[src/rtl/logicgate_pkg.sv]
// Shared definitions for the logic-gate pipeline: op encoding and widths.
package logicgate_pkg;

    localparam int OP_W = 3;

    // Function select carried alongside each operand set.
    typedef enum logic [OP_W-1:0] {
        AND3  = 3'd0,
        OR3   = 3'd1,
        NOT   = 3'd2,
        NOR3  = 3'd3,
        NAND3 = 3'd4,
        XOR3  = 3'd5,
        XNOR3 = 3'd6,
        BUF   = 3'd7
    } op_e;

endpackage

[src/rtl/logicgate_core.sv]
// Combinational bitwise function unit with all-zeros / all-ones flags.
module logicgate_core
    import logicgate_pkg::*;
#(
    parameter int WIDTH = 8
) (
    input  logic [WIDTH-1:0] i_a,
    input  logic [WIDTH-1:0] i_b,
    input  logic [WIDTH-1:0] i_c,
    input  logic [OP_W-1:0]  i_op,
    output logic [WIDTH-1:0] o_y,
    output logic             o_y_zero,
    output logic             o_y_ones
);

    op_e w_op;
    assign w_op = op_e'(i_op);

    // Select the bitwise function; NOT and BUF look only at operand A.
    always_comb begin
        o_y = '0;
        case (w_op)
            AND3:  o_y = i_a & i_b & i_c;
            OR3:   o_y = i_a | i_b | i_c;
            NOT:   o_y = ~i_a;
            NOR3:  o_y = ~(i_a | i_b | i_c);
            NAND3: o_y = ~(i_a & i_b & i_c);
            XOR3:  o_y = i_a ^ i_b ^ i_c;
            XNOR3: o_y = ~(i_a ^ i_b ^ i_c);
            BUF:   o_y = i_a;
        endcase
    end

    // Flags derive from the same result word, so mixed patterns give 0/0.
    assign o_y_zero = (o_y == '0);
    assign o_y_ones = &o_y;

endmodule

[src/rtl/logicgate_pipe.sv]
// Two-stage valid/ready pipeline around logicgate_core.
// S1 holds the operand set, S2 holds the computed result and flags.
module logicgate_pipe
    import logicgate_pkg::*;
#(
    parameter int WIDTH = 8,
    parameter int CNT_W = 16
) (
    input  logic             clk,
    input  logic             rst_n,
    input  logic             in_valid,
    output logic             in_ready,
    input  logic [WIDTH-1:0] a,
    input  logic [WIDTH-1:0] b,
    input  logic [WIDTH-1:0] c,
    input  logic [OP_W-1:0]  op,
    output logic             out_valid,
    input  logic             out_ready,
    output logic [WIDTH-1:0] y,
    output logic             y_zero,
    output logic             y_ones,
    output logic [CNT_W-1:0] txn_count
);

    // Stage 1 state
    logic             r_s1_vld;
    logic [WIDTH-1:0] r_a;
    logic [WIDTH-1:0] r_b;
    logic [WIDTH-1:0] r_c;
    logic [OP_W-1:0]  r_op;

    // Stage 2 state
    logic             r_s2_vld;
    logic [WIDTH-1:0] r_y;
    logic             r_y_zero;
    logic             r_y_ones;

    logic [CNT_W-1:0] r_cnt;

    logic             w_s2_adv;
    logic             w_s1_adv;
    logic             w_out_fire;
    logic [WIDTH-1:0] w_y;
    logic             w_y_zero;
    logic             w_y_ones;

    // Advance conditions ripple backwards from the output; in_valid is
    // deliberately absent so in_ready never loops through the source.
    assign w_out_fire = r_s2_vld & out_ready;
    assign w_s2_adv   = ~r_s2_vld | out_ready;
    assign w_s1_adv   = ~r_s1_vld | w_s2_adv;
    assign in_ready   = w_s1_adv;

    logicgate_core #(
        .WIDTH (WIDTH)
    ) u_core (
        .i_a      (r_a),
        .i_b      (r_b),
        .i_c      (r_c),
        .i_op     (r_op),
        .o_y      (w_y),
        .o_y_zero (w_y_zero),
        .o_y_ones (w_y_ones)
    );

    // S1: capture operands and op whenever the stage can advance.
    always_ff @(posedge clk or negedge rst_n) begin
        if (!rst_n) begin
            r_s1_vld <= 1'b0;
            r_a      <= '0;
            r_b      <= '0;
            r_c      <= '0;
            r_op     <= '0;
        end else if (w_s1_adv) begin
            r_s1_vld <= in_valid;
            if (in_valid) begin
                r_a  <= a;
                r_b  <= b;
                r_c  <= c;
                r_op <= op;
            end
        end
    end

    // S2: capture the result; data holds while stalled so y stays stable.
    always_ff @(posedge clk or negedge rst_n) begin
        if (!rst_n) begin
            r_s2_vld <= 1'b0;
            r_y      <= '0;
            r_y_zero <= 1'b0;
            r_y_ones <= 1'b0;
        end else if (w_s2_adv) begin
            r_s2_vld <= r_s1_vld;
            if (r_s1_vld) begin
                r_y      <= w_y;
                r_y_zero <= w_y_zero;
                r_y_ones <= w_y_ones;
            end
        end
    end

    // Count consumed results; wraps naturally at the counter width.
    always_ff @(posedge clk or negedge rst_n) begin
        if (!rst_n) begin
            r_cnt <= '0;
        end else if (w_out_fire) begin
            r_cnt <= r_cnt + 1'b1;
        end
    end

    assign out_valid = r_s2_vld;
    assign y         = r_y;
    assign y_zero    = r_y_zero;
    assign y_ones    = r_y_ones;
    assign txn_count = r_cnt;

endmodule

[config.mk]
export PLATFORM = ihp-sg13g2
export DESIGN_NAME = logicgate_pipe
export DESIGN_NICKNAME = d
export VERILOG_FILES = /design/src/rtl/logicgate_pkg.sv /design/src/rtl/logicgate_core.sv /design/src/rtl/logicgate_pipe.sv
export SDC_FILE = /design/constraint.sdc
export NUM_CORES = 1
export LEC_CHECK = 0
export BUFFER_PORTS_ARGS = -buffer_cell sg13g2_buf_2
export CORE_UTILIZATION = 40
export DETAILED_ROUTE_END_ITERATION = 10
export GPL_ROUTABILITY_DRIVEN = 0
export PLACE_DENSITY = 0.61
export SYNTH_ARGS = -nofsm -noshare
export SYNTH_HDL_FRONTEND = slang
export SYNTH_SLANG_ARGS = --single-unit
[constraint.sdc]
create_clock -name clk -period 2.6 [get_ports clk]
set_input_delay 0.13 -clock clk [delete_from_list [all_inputs] [get_ports clk]]
set_output_delay 0.13 -clock clk [all_outputs]
set_load 0.1 [all_outputs]
# == After elaboration in Yosys (flattened, before gate mapping) ==
# Index checks and enable logic that the tools add are counted.
# classes
eq_ne,7
n_bitwise,15
n_addsub,1
mux,1
reduce_logical,5
# ops
operator,count
8-bit case mux with 8 select lines,1
8-bit NOT,4
16-bit by 1-bit adder with 16-bit output (second input constant),1
8-bit bitwise AND,2
8-bit OR,2
8-bit XOR,2
3-bit == test (second input constant),4
8-bit logical NOT,1
8-bit AND reduction,1
3-bit by 2-bit == test with 1-bit output (second input constant),2
2-bit AND reduction,2
3-bit by 1-bit == test with 1-bit output (second input constant),1
3-bit logical NOT,1
1-bit NOT,2
1-bit OR,2
1-bit bitwise AND,1
# totals
wordCells,39
regBits,55
input_bits,31
output_inout_bits,28

# == Longest topological paths before layout ==
# Gate-level depths: netlist of the first run.
# depth
word_depth,5
depth_mapped,8
ltp_nobuf,6

# == Cells and area by module ==
# From an unflattened synthesis of the first run, not the netlist that was laid out.
# hier_totals
cells_unflattened,298
hier_area_um2,5615.0
# by_module_without_submodules
module,seq_area_each_um2,cells_each,n_inst,area_each_um2
logicgate_pipe,2694.4,142,1,3924.5
logicgate_core,0.0,156,1,1690.5

# == Worst setup path before layout of the first run ==
# No wires, ideal clock.
# synth_path
kind,register to register
from,"reg r_s2_vld, in the netlist out_valid"
to,reg r_a[0]
arrival_time_ns,2.132
path_buffers,2
setup_time_ns,0.122
synth_period_minus_slack_ns,2.254
stages_incl_launch_ff,6
path_slack_ns,0.346
required_ns,2.478
path_cell_list,dfrbpq_1 > nand3b_1 > nand2_1 > buf_1 > buf_1 > mux2_1
# synth_between
elab_chain_len,4
# synth_lines
item,line_no,text
from (decl),logicgate_pipe.sv:33,logic r_s2_vld;
from (signal assigned),logicgate_pipe.sv:93,r_s2_vld <= r_s1_vld;
1-bit NOT,logicgate_pipe.sv:50,assign w_s2_adv = ~r_s2_vld | out_ready;
1-bit OR,logicgate_pipe.sv:50,
1-bit OR,logicgate_pipe.sv:51,assign w_s1_adv = ~r_s1_vld | w_s2_adv;
via in_ready,logicgate_pipe.sv:12,"output logic in_ready,"
2-bit AND reduction (no source line),-,
to (signal assigned),logicgate_pipe.sv:70,r_a <= '0;
to (signal assigned),logicgate_pipe.sv:77,r_a <= a;
to (decl),logicgate_pipe.sv:27,logic [WIDTH-1:0] r_a;
# The timed path passes the listed nets, and every way through them passes these cells.
# A chain may end at the register's enable or synchronous reset.

# == Worst setup path after layout of the first run ==
# layout_path
from,reg r_op[1]
to,"reg r_y_zero, in the netlist y_zero"
# layout_between
elab_chain_len,3
elab_cells_between_ends,10
cone_classes,7 x eq/ne; 1 x mux; 2 x reduce/logical
# layout_lines
item,line_no,text
from (decl),logicgate_pipe.sv:30,logic [OP_W-1:0] r_op;
from (signal assigned),logicgate_pipe.sv:80,r_op <= op;
3-bit == test (tied with other cells),logicgate_core.sv:22,case (w_op)
8-bit case mux with 8 select lines *,logicgate_core.sv:22,
8-bit logical NOT *,logicgate_core.sv:35,assign o_y_zero = (o_y == '0);
to (signal assigned),logicgate_pipe.sv:96,r_y_zero <= w_y_zero;
to (decl),logicgate_pipe.sv:35,logic r_y_zero;
# Mark *: on every way between the ends. The rest lies on a longest branch, timed or not.

==> impl_metrics.py, run 1 <==
metrics = {
    "status": {
        "status": "completed",
    },
    "timing": {
        "hold_viol_final": 0,
        "hold_slack_ns": 0.0615,
        "setup_viol": 0,
        "tns_ns": 0,
        "fanout_violations": 0,
        "max_freq_mhz": 613,
        "fin_ws_ns": 0.968,
        "worstMarginPinSlew_ns": 0.383,
        "slew_headroom_pct": 84.7,
        "rsz0062_at_grt": "no",
        "slew_violations": 0,
        "skew_ns": 0.00527,
        "min_period_ns": 1.63,
        "fin_crit_sh_pct": 62.8,
    },
    "clock_tree": {
        "cts_tree": "done",
        "clk_latency_ns": 0.24,
        "cts_buffers": 9,
        "cts_sinks": 55,
        "cts_setup_buffers": 0,
        "clock_tree.root_cell": "buf_4",
        "clk_pin_slew_ns": 0.05,
        "cts_hold_buf": 0,
        "clockBufferDepth": 2,
        "cts_resized": 0,
        "cts.htree.levels": 3,
    },
    "finish": {
        "seq_area_um2": 2690,
        "nNetsFinal": 401,
        "area_growth_pct": 13.5,
        "multi_input_area_um2": 2680,
        "num-fill-cells": 777,
        "drive_gt1_share_pct": 18.7,
        "final_cell_area_um2": 6240,
        "diodes": 0,
        "instances_no_fill": 369,
    },
    "critical_path": {
        "critPathMaxStageDelay_ns": 0.25,
        "regToRegSetupSlack_ns": 0.97,
        "ff2ff_path_depth": 9,
        "path_cells": "buf_1 -> buf_1 -> buf_1 -> and2_1 -> a221oi_1 -> or2_1 -> and4_1 -> nor4_1 -> a21o_1",
        "path_buf_inv": 3,
        "worst_path_most_repeated_cell": "buf_1",
        "arrival_ns": 1.76,
        "rr_endpoint": "y_zero",
        "path_max_fanout": 8,
        "path_depth": 9,
        "critPathCaptureType": "register",
        "cp_top_family": "simple AND/OR/NAND/NOR gates",
        "critical_path.endpoint": "y_zero",
        "critical_path_required_ns": 2.72,
        "startpoint_type": "register",
        "crit_slowest_cell": "dfrbpq_1",
        "startpoint": "r_op[1]",
        "r2r-start": "r_op[1]",
        "critical_path_class": "reg -> reg",
    },
    "logic_synthesis": {
        "synthFlopType": "dfrbpq_1",
        "ys_top_cells_by_area": "dfrbpq_1 49%, mux2_1 14%, and4_1 4.2%, xor2_1 3.2%, nand3_1 3.0%",
        "yosysWarnings": 1,
        "syn_area_um2": 5500,
        "synth-seq-area-share_pct": 49.0,
        "synthTopCellsByCount": "55 x dfrbpq_1, 42 x mux2_1, 18 x nand3_1",
        "synth_cells": 290,
        "synth-seq-cells": 55,
        "synth_area_leader_cell": "dfrbpq_1",
        "yosysTopAreaCellShare_pct": 49.0,
        "synth.distinct_cells": 29,
        "syn_avg_cell_area_um2": 19.0,
        "synth_nets": 321,
        "synth.most_common_cell": "dfrbpq_1",
    },
    "global_routing": {
        "grt_pass1_wl_um": 16500,
        "grt_use_metal3_pct": 9.44,
        "overflow": 0,
        "use_metal2_pct": 15.9,
        "use_metal4_pct": 0,
        "groute.usage.overall_pct": 6.13,
        "grt_start_max_net_pins": 9,
        "grt.busiest_layer": "Metal2",
        "grt_pass1_vias": 2514,
        "antenna_found_initial": 0,
    },
    "drt": {
        "first_pass_iters": 4,
        "drc": 0,
        "num_vias": 2358,
        "first_iter_violations": 139,
        "wl_per_cell_um": 27.3,
        "ant_nets": 0,
        "viasPerCell": 6.39,
        "routed_wl_um": 10100,
    },
    "floorplan": {
        "rows": 30,
        "start_util_pct": 41.6,
        "tap_cells": 0,
        "fp.dieW_um": 152,
        "die_h_um": 152,
        "dieArea_um2": 23200,
        "io_pins": 59,
        "core_area_um2": 13200,
    },
    "place": {
        "dpl_cell_area_um2": 6100,
        "placement.io_buffers": 58,
        "dp_slack_ns": 1.02,
        "place_inst": 359,
        "dpl.hpwl_um": 7620,
    },
    "pwr": {
        "power_leakage_nw": 468,
        "p_per_area_nw_per_um2": 423,
        "peakVddDrop_v": 0.0114,
    },
    "min_path": {
        "min_path_cells": 2,
        "hold_class": "in -> reg",
    },
    "run": {
        "drv_cap": 0,
    },
}
[where the power goes]
group	total, W	switching, W	internal (W)
clock	0.000312	0.000182	0.000129
sequential	0.00147	0.000120	0.00135
combinational	0.000862	0.000587	0.000275
total	0.00264	0.000888	0.00175
[area by class of cell]
cell class              count  area share [%]
flip-flops and latches     55            43.2
multi-input cells         216            42.9
repair buffers             81            11.1
clock buffers               9            2.09
inverters                   7           0.611
clock inverters             1          0.0873
[per-stage QoR]
stage	power, W	utilization [%]
after floorplan	0.00214	-
after global placement	0.00234	46.1
after detailed placement	0.00235	46.1
after CTS	0.00266	47.2
after global routing	0.00276	47.2
final	0.00264	47.2
[cells by family after synthesis]
logic type,Yosys count,share of synthesized area (%)
flip-flops,55,49.0
buffers and inverters,19,2.31
AND/OR/NAND/NOR,112,21.0
AO/OA/AOI/OAI,39,7.72
multiplexers,42,13.9
XOR/XNOR,23,6.07
[flip-flops by register name, summed over array words and instances (netlist names)]
| name | cells |
|---|---|
| txn_count | 16 |
| r_op | 3 |
| y_ones | 1 |
| y_zero | 1 |
| r_c | 8 |
| r_s1_vld | 1 |
| y | 8 |
| r_b | 8 |
| r_a | 8 |
| out_valid | 1 |
[worst min path at each step]
stage,startpoint,to,slack [ns]
3_3_place_gp,txn_count[15],txn_count[15],0.27
5_1_grt,in_valid,r_s1_vld,0.03
3_5_place_dp,txn_count[15],txn_count[15],0.27
4_1_cts,in_valid,r_s1_vld,0.05
6_report,in_valid,r_s1_vld,0.06
2_1_floorplan,rst_n,out_valid,0.23
[placed cells by master, fill, tap and decap left out]
master,Yosys,final
nor2_1,14,14
and2_1,8,8
nand3_1,18,18
nor4_1,2,2
dfrbpq_1,55,55
and3_2,1,1
or3_1,7,7
o21ai_1,10,10
inv_1,7,8
nand4_1,3,3
or2_1,7,7
or4_1,7,7
nand2_1,11,11
nor3_1,2,2
nor3_2,1,1
buf_2,1,58
nor2b_1,4,4
and3_1,2,2
and4_1,16,16
buf_1,11,23
xor2_1,12,12
a21o_1,3,3
a22oi_1,9,9
xnor2_1,11,11
nand2b_1,7,7
mux2_1,42,42
a21oi_1,9,9
nand3b_1,2,2
a221oi_1,8,8
buf_4,0,9
[per-layer routing]
metal | vias up | routed length [um]
Metal1 | 1270 | -
Metal2 | 1055 | 5600
Metal3 | 31 | 4360
Metal4 | 2 | 116
Metal5 | - | 1
Power figures use the tool's default switching activity.
==> run 2: changes to the inputs <==
- ABC_AREA: not set -> 1
- PLACE_DENSITY: 0.61 -> 0.64
- clock period: 2.6 -> 1.4 ns (I/O delays scaled with it)
==> run 2 against run 1 <==
  * Register-to-register slack worse by 0.88 ns
  * First-iteration DRC count is 10% higher
  * Final area grew 8.4%
  * Critical path type unchanged
  * Largest power group unchanged
==> impl_metrics.py, run 2 <==
metrics = {
    "status": {
        "status": "completed",
    },
    "timing": {
        "worstMarginPinSlew_ns": 0.328,
        "rsz0062_at_grt": "yes",
        "skew_ns": 0.00765,
        "hold_slack_ns": 0.0469,
        "fanout_violations": 0,
        "hold_viol_final": 0,
        "setup_viol": 0,
        "min_period_ns": 1.31,
        "slew_violations": 0,
        "max_freq_mhz": 762,
        "fin_ws_ns": 0.0880,
        "fin_crit_sh_pct": 93.7,
        "slew_headroom_pct": 86.9,
    },
    "drt": {
        "wl_metal2_um": 5740,
        "viasPerCell": 5.55,
        "wl_metal4_um": 133,
        "num_vias": 2551,
        "wl_per_cell_um": 21.7,
        "routed_wl_um": 10000,
        "drc": 0,
        "ant_nets": 0,
        "routed-wl-metal3_um": 4130,
        "first_pass_iters": 4,
        "first_iter_violations": 153,
    },
    "logic_synthesis": {
        "yosysTopAreaCellShare_pct": 50.7,
        "synth_area_leader_cell": "dfrbpq_1",
        "synth.most_common_cell": "dfrbpq_1",
        "synth_cells": 333,
        "ys_top_cells_by_area": "dfrbpq_1 51%, mux2_1 7.8%, nand2_1 6.7%, o21ai_1 5.6%, nand3_1 4.3%",
        "synthTopCellsByCount": "55 x dfrbpq_1, 49 x nand2_1, 33 x o21ai_1",
        "syn_avg_cell_area_um2": 16.0,
        "synth-seq-cells": 55,
        "synthFlopType": "dfrbpq_1",
        "syn_area_um2": 5320,
        "synth.distinct_cells": 22,
        "synth_nets": 364,
        "synth-seq-area-share_pct": 50.7,
        "yosysWarnings": 1,
    },
    "pwr": {
        "power_leakage_nw": 429,
        "p_per_area_nw_per_um2": 733,
        "peakVddDrop_v": 0.0212,
    },
    "critical_path": {
        "critPathCaptureType": "register",
        "cp_top_family": "simple AND/OR/NAND/NOR gates",
        "path_cells": "buf_2 -> nand3_1 -> nand2_1 -> o21ai_1 -> and3_1 -> nand3_1 -> nand2_1 -> nor2_1 -> nand3_1 -> o21ai_1",
        "arrival_ns": 1.42,
        "critical_path_class": "reg -> reg",
        "critPathMaxStageDelay_ns": 0.29,
        "path_max_fanout": 8,
        "critical_path_required_ns": 1.51,
        "crit_slowest_cell": "nand3_1",
        "path_buf_inv": 1,
        "worst_path_most_repeated_cell": "nand3_1",
        "startpoint_type": "register",
    },
    "clock_tree": {
        "cts.htree.levels": 3,
        "cts_tree": "done",
        "cts_sinks": 55,
        "clk_latency_ns": 0.24,
        "clk_pin_slew_ns": 0.05,
        "clock_tree.root_cell": "buf_4",
        "cts_buffers": 9,
        "clockBufferDepth": 2,
    },
    "finish": {
        "final_cell_mix": "62 x buf_2, 49 x nand2_1, 44 x dfrbpq_1, 34 x buf_1, 33 x o21ai_1",
        "diodes": 0,
        "area_growth_pct": 27.2,
        "nNetsFinal": 486,
        "drive_gt1_share_pct": 22.6,
        "layout.cells.most_common": "buf_2",
        "instances_no_fill": 460,
        "final_util_pct": 52.0,
        "largest_reg_flops": 16,
        "final_cell_area_um2": 6760,
    },
    "floorplan": {
        "die_h_um": 150,
        "core_area_um2": 13000,
        "io_pins": 59,
        "start_util_pct": 40.9,
        "fp.dieW_um": 150,
        "rows": 30,
        "tap_cells": 0,
        "dieArea_um2": 22600,
    },
    "global_routing": {
        "grt_use_metal3_pct": 9.45,
        "grt_pass1_wl_um": 15500,
        "use_metal2_pct": 15.1,
        "grt_pass1_vias": 2568,
        "overflow": 0,
        "grt_start_max_net_pins": 9,
        "antenna_found_initial": 0,
        "use_metal4_pct": 0,
        "grt.busiest_layer": "Metal2",
        "groute.usage.overall_pct": 5.98,
    },
    "run": {
        "drv_cap": 0,
    },
    "min_path": {
        "hold_class": "in -> reg",
    },
    "place": {
        "place_inst": 412,
        "dpl_cell_area_um2": 6040,
        "placement.io_buffers": 58,
        "dp_slack_ns": 0.0551,
        "dpl.hpwl_um": 7500,
    },
}
## run 2: cell types whose count changed after synthesis, moves of 9 or more
cell     previous run  this run
a21oi_1             9        24
and4_1             16         0
inv_1               7        30
nand2_1            11        49
nor2_1             14        27
o21ai_1            10        33
xor2_1             12         3
mux2_1             42        23
a22oi_1             9         0
nor3_1              2        13
## run 2: cells by family after synthesis
group	share of synthesized area [%]
multiplexers	7.85
buffers and inverters	4.51
flip-flops	50.7
XOR/XNOR	3.55
AO/OA/AOI/OAI	10.4
AND/OR/NAND/NOR	23.0
## run 2: worst reg2reg max path, stage delays in order (launching register included)
cell	delay, ns
dfrbpq_2	0.21
buf_2	0.10
nand3_1	0.29
nand2_1	0.09
o21ai_1	0.06
and3_1	0.10
nand3_1	0.07
nand2_1	0.06
nor2_1	0.06
nand3_1	0.09
o21ai_1	0.05
## run 2: worst paths after layout
kind,startpoint,to,slack (ns),cells past startpoint
max,r_op[1],y_ones,0.09,10
min,out_ready,txn_count[0],0.05,3
max reg2reg,r_op[1],y_ones,0.09,10
min reg2reg,txn_count[3],txn_count[3],0.29,1
max in group asynchronous,rst_n,txn_count[11],0.88,3
min in group asynchronous,rst_n,r_b[4],0.06,1
## run 2: final cells by class
cell class / instances / area [um2]
fillers: 764 / 6250
flip-flops and latches: 55 / 2710
multi-input cells: 238 / 2430
repair buffers: 119 / 1250
inverters: 32 / 189
clock buffers: 15 / 174
clock inverters: 1 / 5.44
## run 2: layer usage
layer | part of all wire, % | up-vias
Metal1 | - | 1409
Metal2 | 57 | 1120
Metal3 | 41 | 22
Metal4 | 1.3 | 0
Metal5 | 0 | -
## run 2: where the power goes
group	switching [W]	internal (W)
Sequential	0.000183	0.00251
Combinational	0.00113	0.000503
Clock	0.000347	0.000287
Total	0.00166	0.00330
## run 2: through the flow
stage          power (W)  setup TNS [ns]
2_1_floorplan    0.00390           -9.79
3_3_place_gp     0.00426               0
5_1_grt          0.00520         -0.0502
4_1_cts          0.00492               0
6_report         0.00496               0
3_5_place_dp     0.00429               0
## run 2: repair_timing
| item | CTS | global route |
|---|---|---|
| resized for setup | 0 | 16 |
| hold endpoints to repair | 2 | 25 |
| setup buffers | 0 | 5 |
| hold buffers | 2 | 25 |
| endpoints found under the setup margin | 0 | 4 |
==> run 3: changes to the inputs <==
- HOLD_SLACK_MARGIN: not set -> 0.15
==> run 3 against run 2 <==
  * Routed wire length shrank 0.49%
  * Final cell count increased by 0.43%
  * Sequential share of layout area shrank 0.15 points
  * Final area increased by 0.38%
  * Clock power barely moved
  * Register-to-register slack is essentially flat
  * Count of clock-buffer cells in the layout did not move
  * Die area unchanged
  * Global-route usage grew 0.24 points
  * Clock skew hardly changed
  * Sequential power barely moved
==> impl_metrics.py, run 3 (same netlist as run 2, synthesis figures left out) <==
metrics = {
    "finish": {
        "layout.cells.most_common": "buf_2",
        "drive_gt1_share_pct": 22.3,
        "nNetsFinal": 488,
        "largest_reg_flops": 16,
        "final_cell_mix": "62 x buf_2, 49 x nand2_1, 44 x dfrbpq_1, 34 x buf_1, 33 x o21ai_1",
        "area_growth_pct": 27.7,
        "diodes": 0,
    },
    "floorplan": {
        "tap_cells": 0,
        "fp.dieW_um": 150,
        "dieArea_um2": 22600,
        "start_util_pct": 40.9,
        "die_h_um": 150,
        "core_area_um2": 13000,
        "rows": 30,
        "io_pins": 59,
    },
    "drt": {
        "first_pass_iters": 4,
        "drc": 0,
        "first_iter_violations": 177,
        "routed-wl-metal3_um": 4170,
        "wl_per_cell_um": 21.5,
        "wl_metal4_um": 91,
        "wl_metal2_um": 5700,
        "viasPerCell": 5.50,
        "num_vias": 2543,
        "ant_nets": 0,
        "routed_wl_um": 9950,
    },
    "critical_path": {
        "arrival_ns": 1.43,
        "critical_path_required_ns": 1.51,
        "r2r-start": "r_op[1]",
        "path_max_fanout": 8,
        "startpoint": "r_op[1]",
        "ff2ff_path_depth": 10,
        "critical_path_class": "reg -> reg",
        "startpoint_type": "register",
        "critPathCaptureType": "register",
        "regToRegSetupSlack_ns": 0.08,
        "rr_endpoint": "y_ones",
    },
    "timing": {
        "fin_ws_ns": 0.0806,
        "slew_violations": 0,
        "min_period_ns": 1.32,
        "skew_ns": 0.00742,
        "rsz0062_at_grt": "yes",
        "worstMarginPinSlew_ns": 0.338,
        "fin_crit_sh_pct": 94.2,
        "max_freq_mhz": 758,
        "hold_viol_final": 0,
        "hold_slack_ns": 0.201,
        "slew_headroom_pct": 86.5,
        "fanout_violations": 0,
        "setup_viol": 0,
    },
    "min_path": {
        "min_path_cells": 4,
        "hold_class": "in -> reg",
        "min_from": "in_valid",
        "worstHoldEndpoint": "r_op[2]",
    },
    "global_routing": {
        "grt_pass1_vias": 2670,
        "overflow": 0,
        "antenna_found_initial": 0,
        "grt_start_max_net_pins": 9,
        "groute.usage.overall_pct": 6.21,
        "grt_pass1_wl_um": 16100,
    },
    "clock_tree": {
        "clk_latency_ns": 0.24,
        "cts_sinks": 55,
        "cts.htree.levels": 3,
        "clk_pin_slew_ns": 0.05,
        "cts_buffers": 9,
        "cts_tree": "done",
        "clockBufferDepth": 2,
        "clock_tree.root_cell": "buf_4",
    },
    "pwr": {
        "power_leakage_nw": 429,
        "peakVddDrop_v": 0.0212,
        "p_per_area_nw_per_um2": 731,
    },
    "status": {
        "status": "completed",
    },
    "place": {
        "placement.io_buffers": 58,
        "dp_slack_ns": 0.0551,
        "dpl.hpwl_um": 7500,
    },
    "run": {
        "drv_cap": 0,
    },
}
[run 3: cell types whose count changed in the layout (fill, tap and decap cells not counted)]
cell and change:
dlygate4sd3_1 +2, nor3_1 +1, nor3_2 -1
[run 3: layout make-up]
class	count	area (um2)
multi-input combinational	238	2420
timing repair buffer	121	1290
inverter	32	189
fill	760	6220
sequential	55	2710
clock buffer	15	174
clock inverter	1	5.44
[run 3: routing by layer]
layer,vias up,track usage (%),part of all wire [%]
Metal5,-,0,0
Metal4,0,0,0.91
Metal3,14,9.58,42
Metal2,1116,16.0,57
Metal1,1413,-,-
[run 3: through the flow]
step / cell area (um2) / utilization, % / instances / total power [W] / TNS (ns)
3_3_place_gp: 6040 / 46.4 / 412 / 0.00426 / 0
5_1_grt: 6790 / 52.2 / 462 / 0.00520 / -0.0534
6_report: 6790 / 52.2 / 462 / 0.00496 / 0
2_1_floorplan: 5350 / - / 333 / 0.00390 / -9.79
4_1_cts: 6690 / 51.5 / 457 / 0.00496 / 0
3_5_place_dp: 6040 / 46.4 / 412 / 0.00429 / 0
[run 3: critical path, cell delays in order (launching register included)]
cell      delay, ns
dfrbpq_2       0.21
buf_2          0.10
nand3_1        0.30
nand2_1        0.09
o21ai_1        0.06
and3_1         0.10
nand3_1        0.07
nand2_1        0.06
nor2_1         0.06
nand3_1        0.09
o21ai_1        0.05
[run 3: worst max-delay path by stage]
stage              to  slack (ns)  cells past startpoint
2_1_floorplan  r_a[7]       -0.38                      5
3_3_place_gp   y_zero        0.08                     10
3_5_place_dp   y_zero        0.06                     10
4_1_cts        y_zero        0.02                     10
5_1_grt        y_zero       -0.05                      8
6_report       y_ones        0.08                     10
[run 3: where the power goes]
group / switching, W / internal (W)
logic: 0.00113 / 0.000505
registers: 0.000184 / 0.00251
clock network: 0.000349 / 0.000288
[run 3: repair_timing]
item,CTS,global route
setup buffers,0,5
setup endpoints to repair,0,4
resized for setup,0,15
hold buffers,29,0
endpoints found under the hold margin,33,0
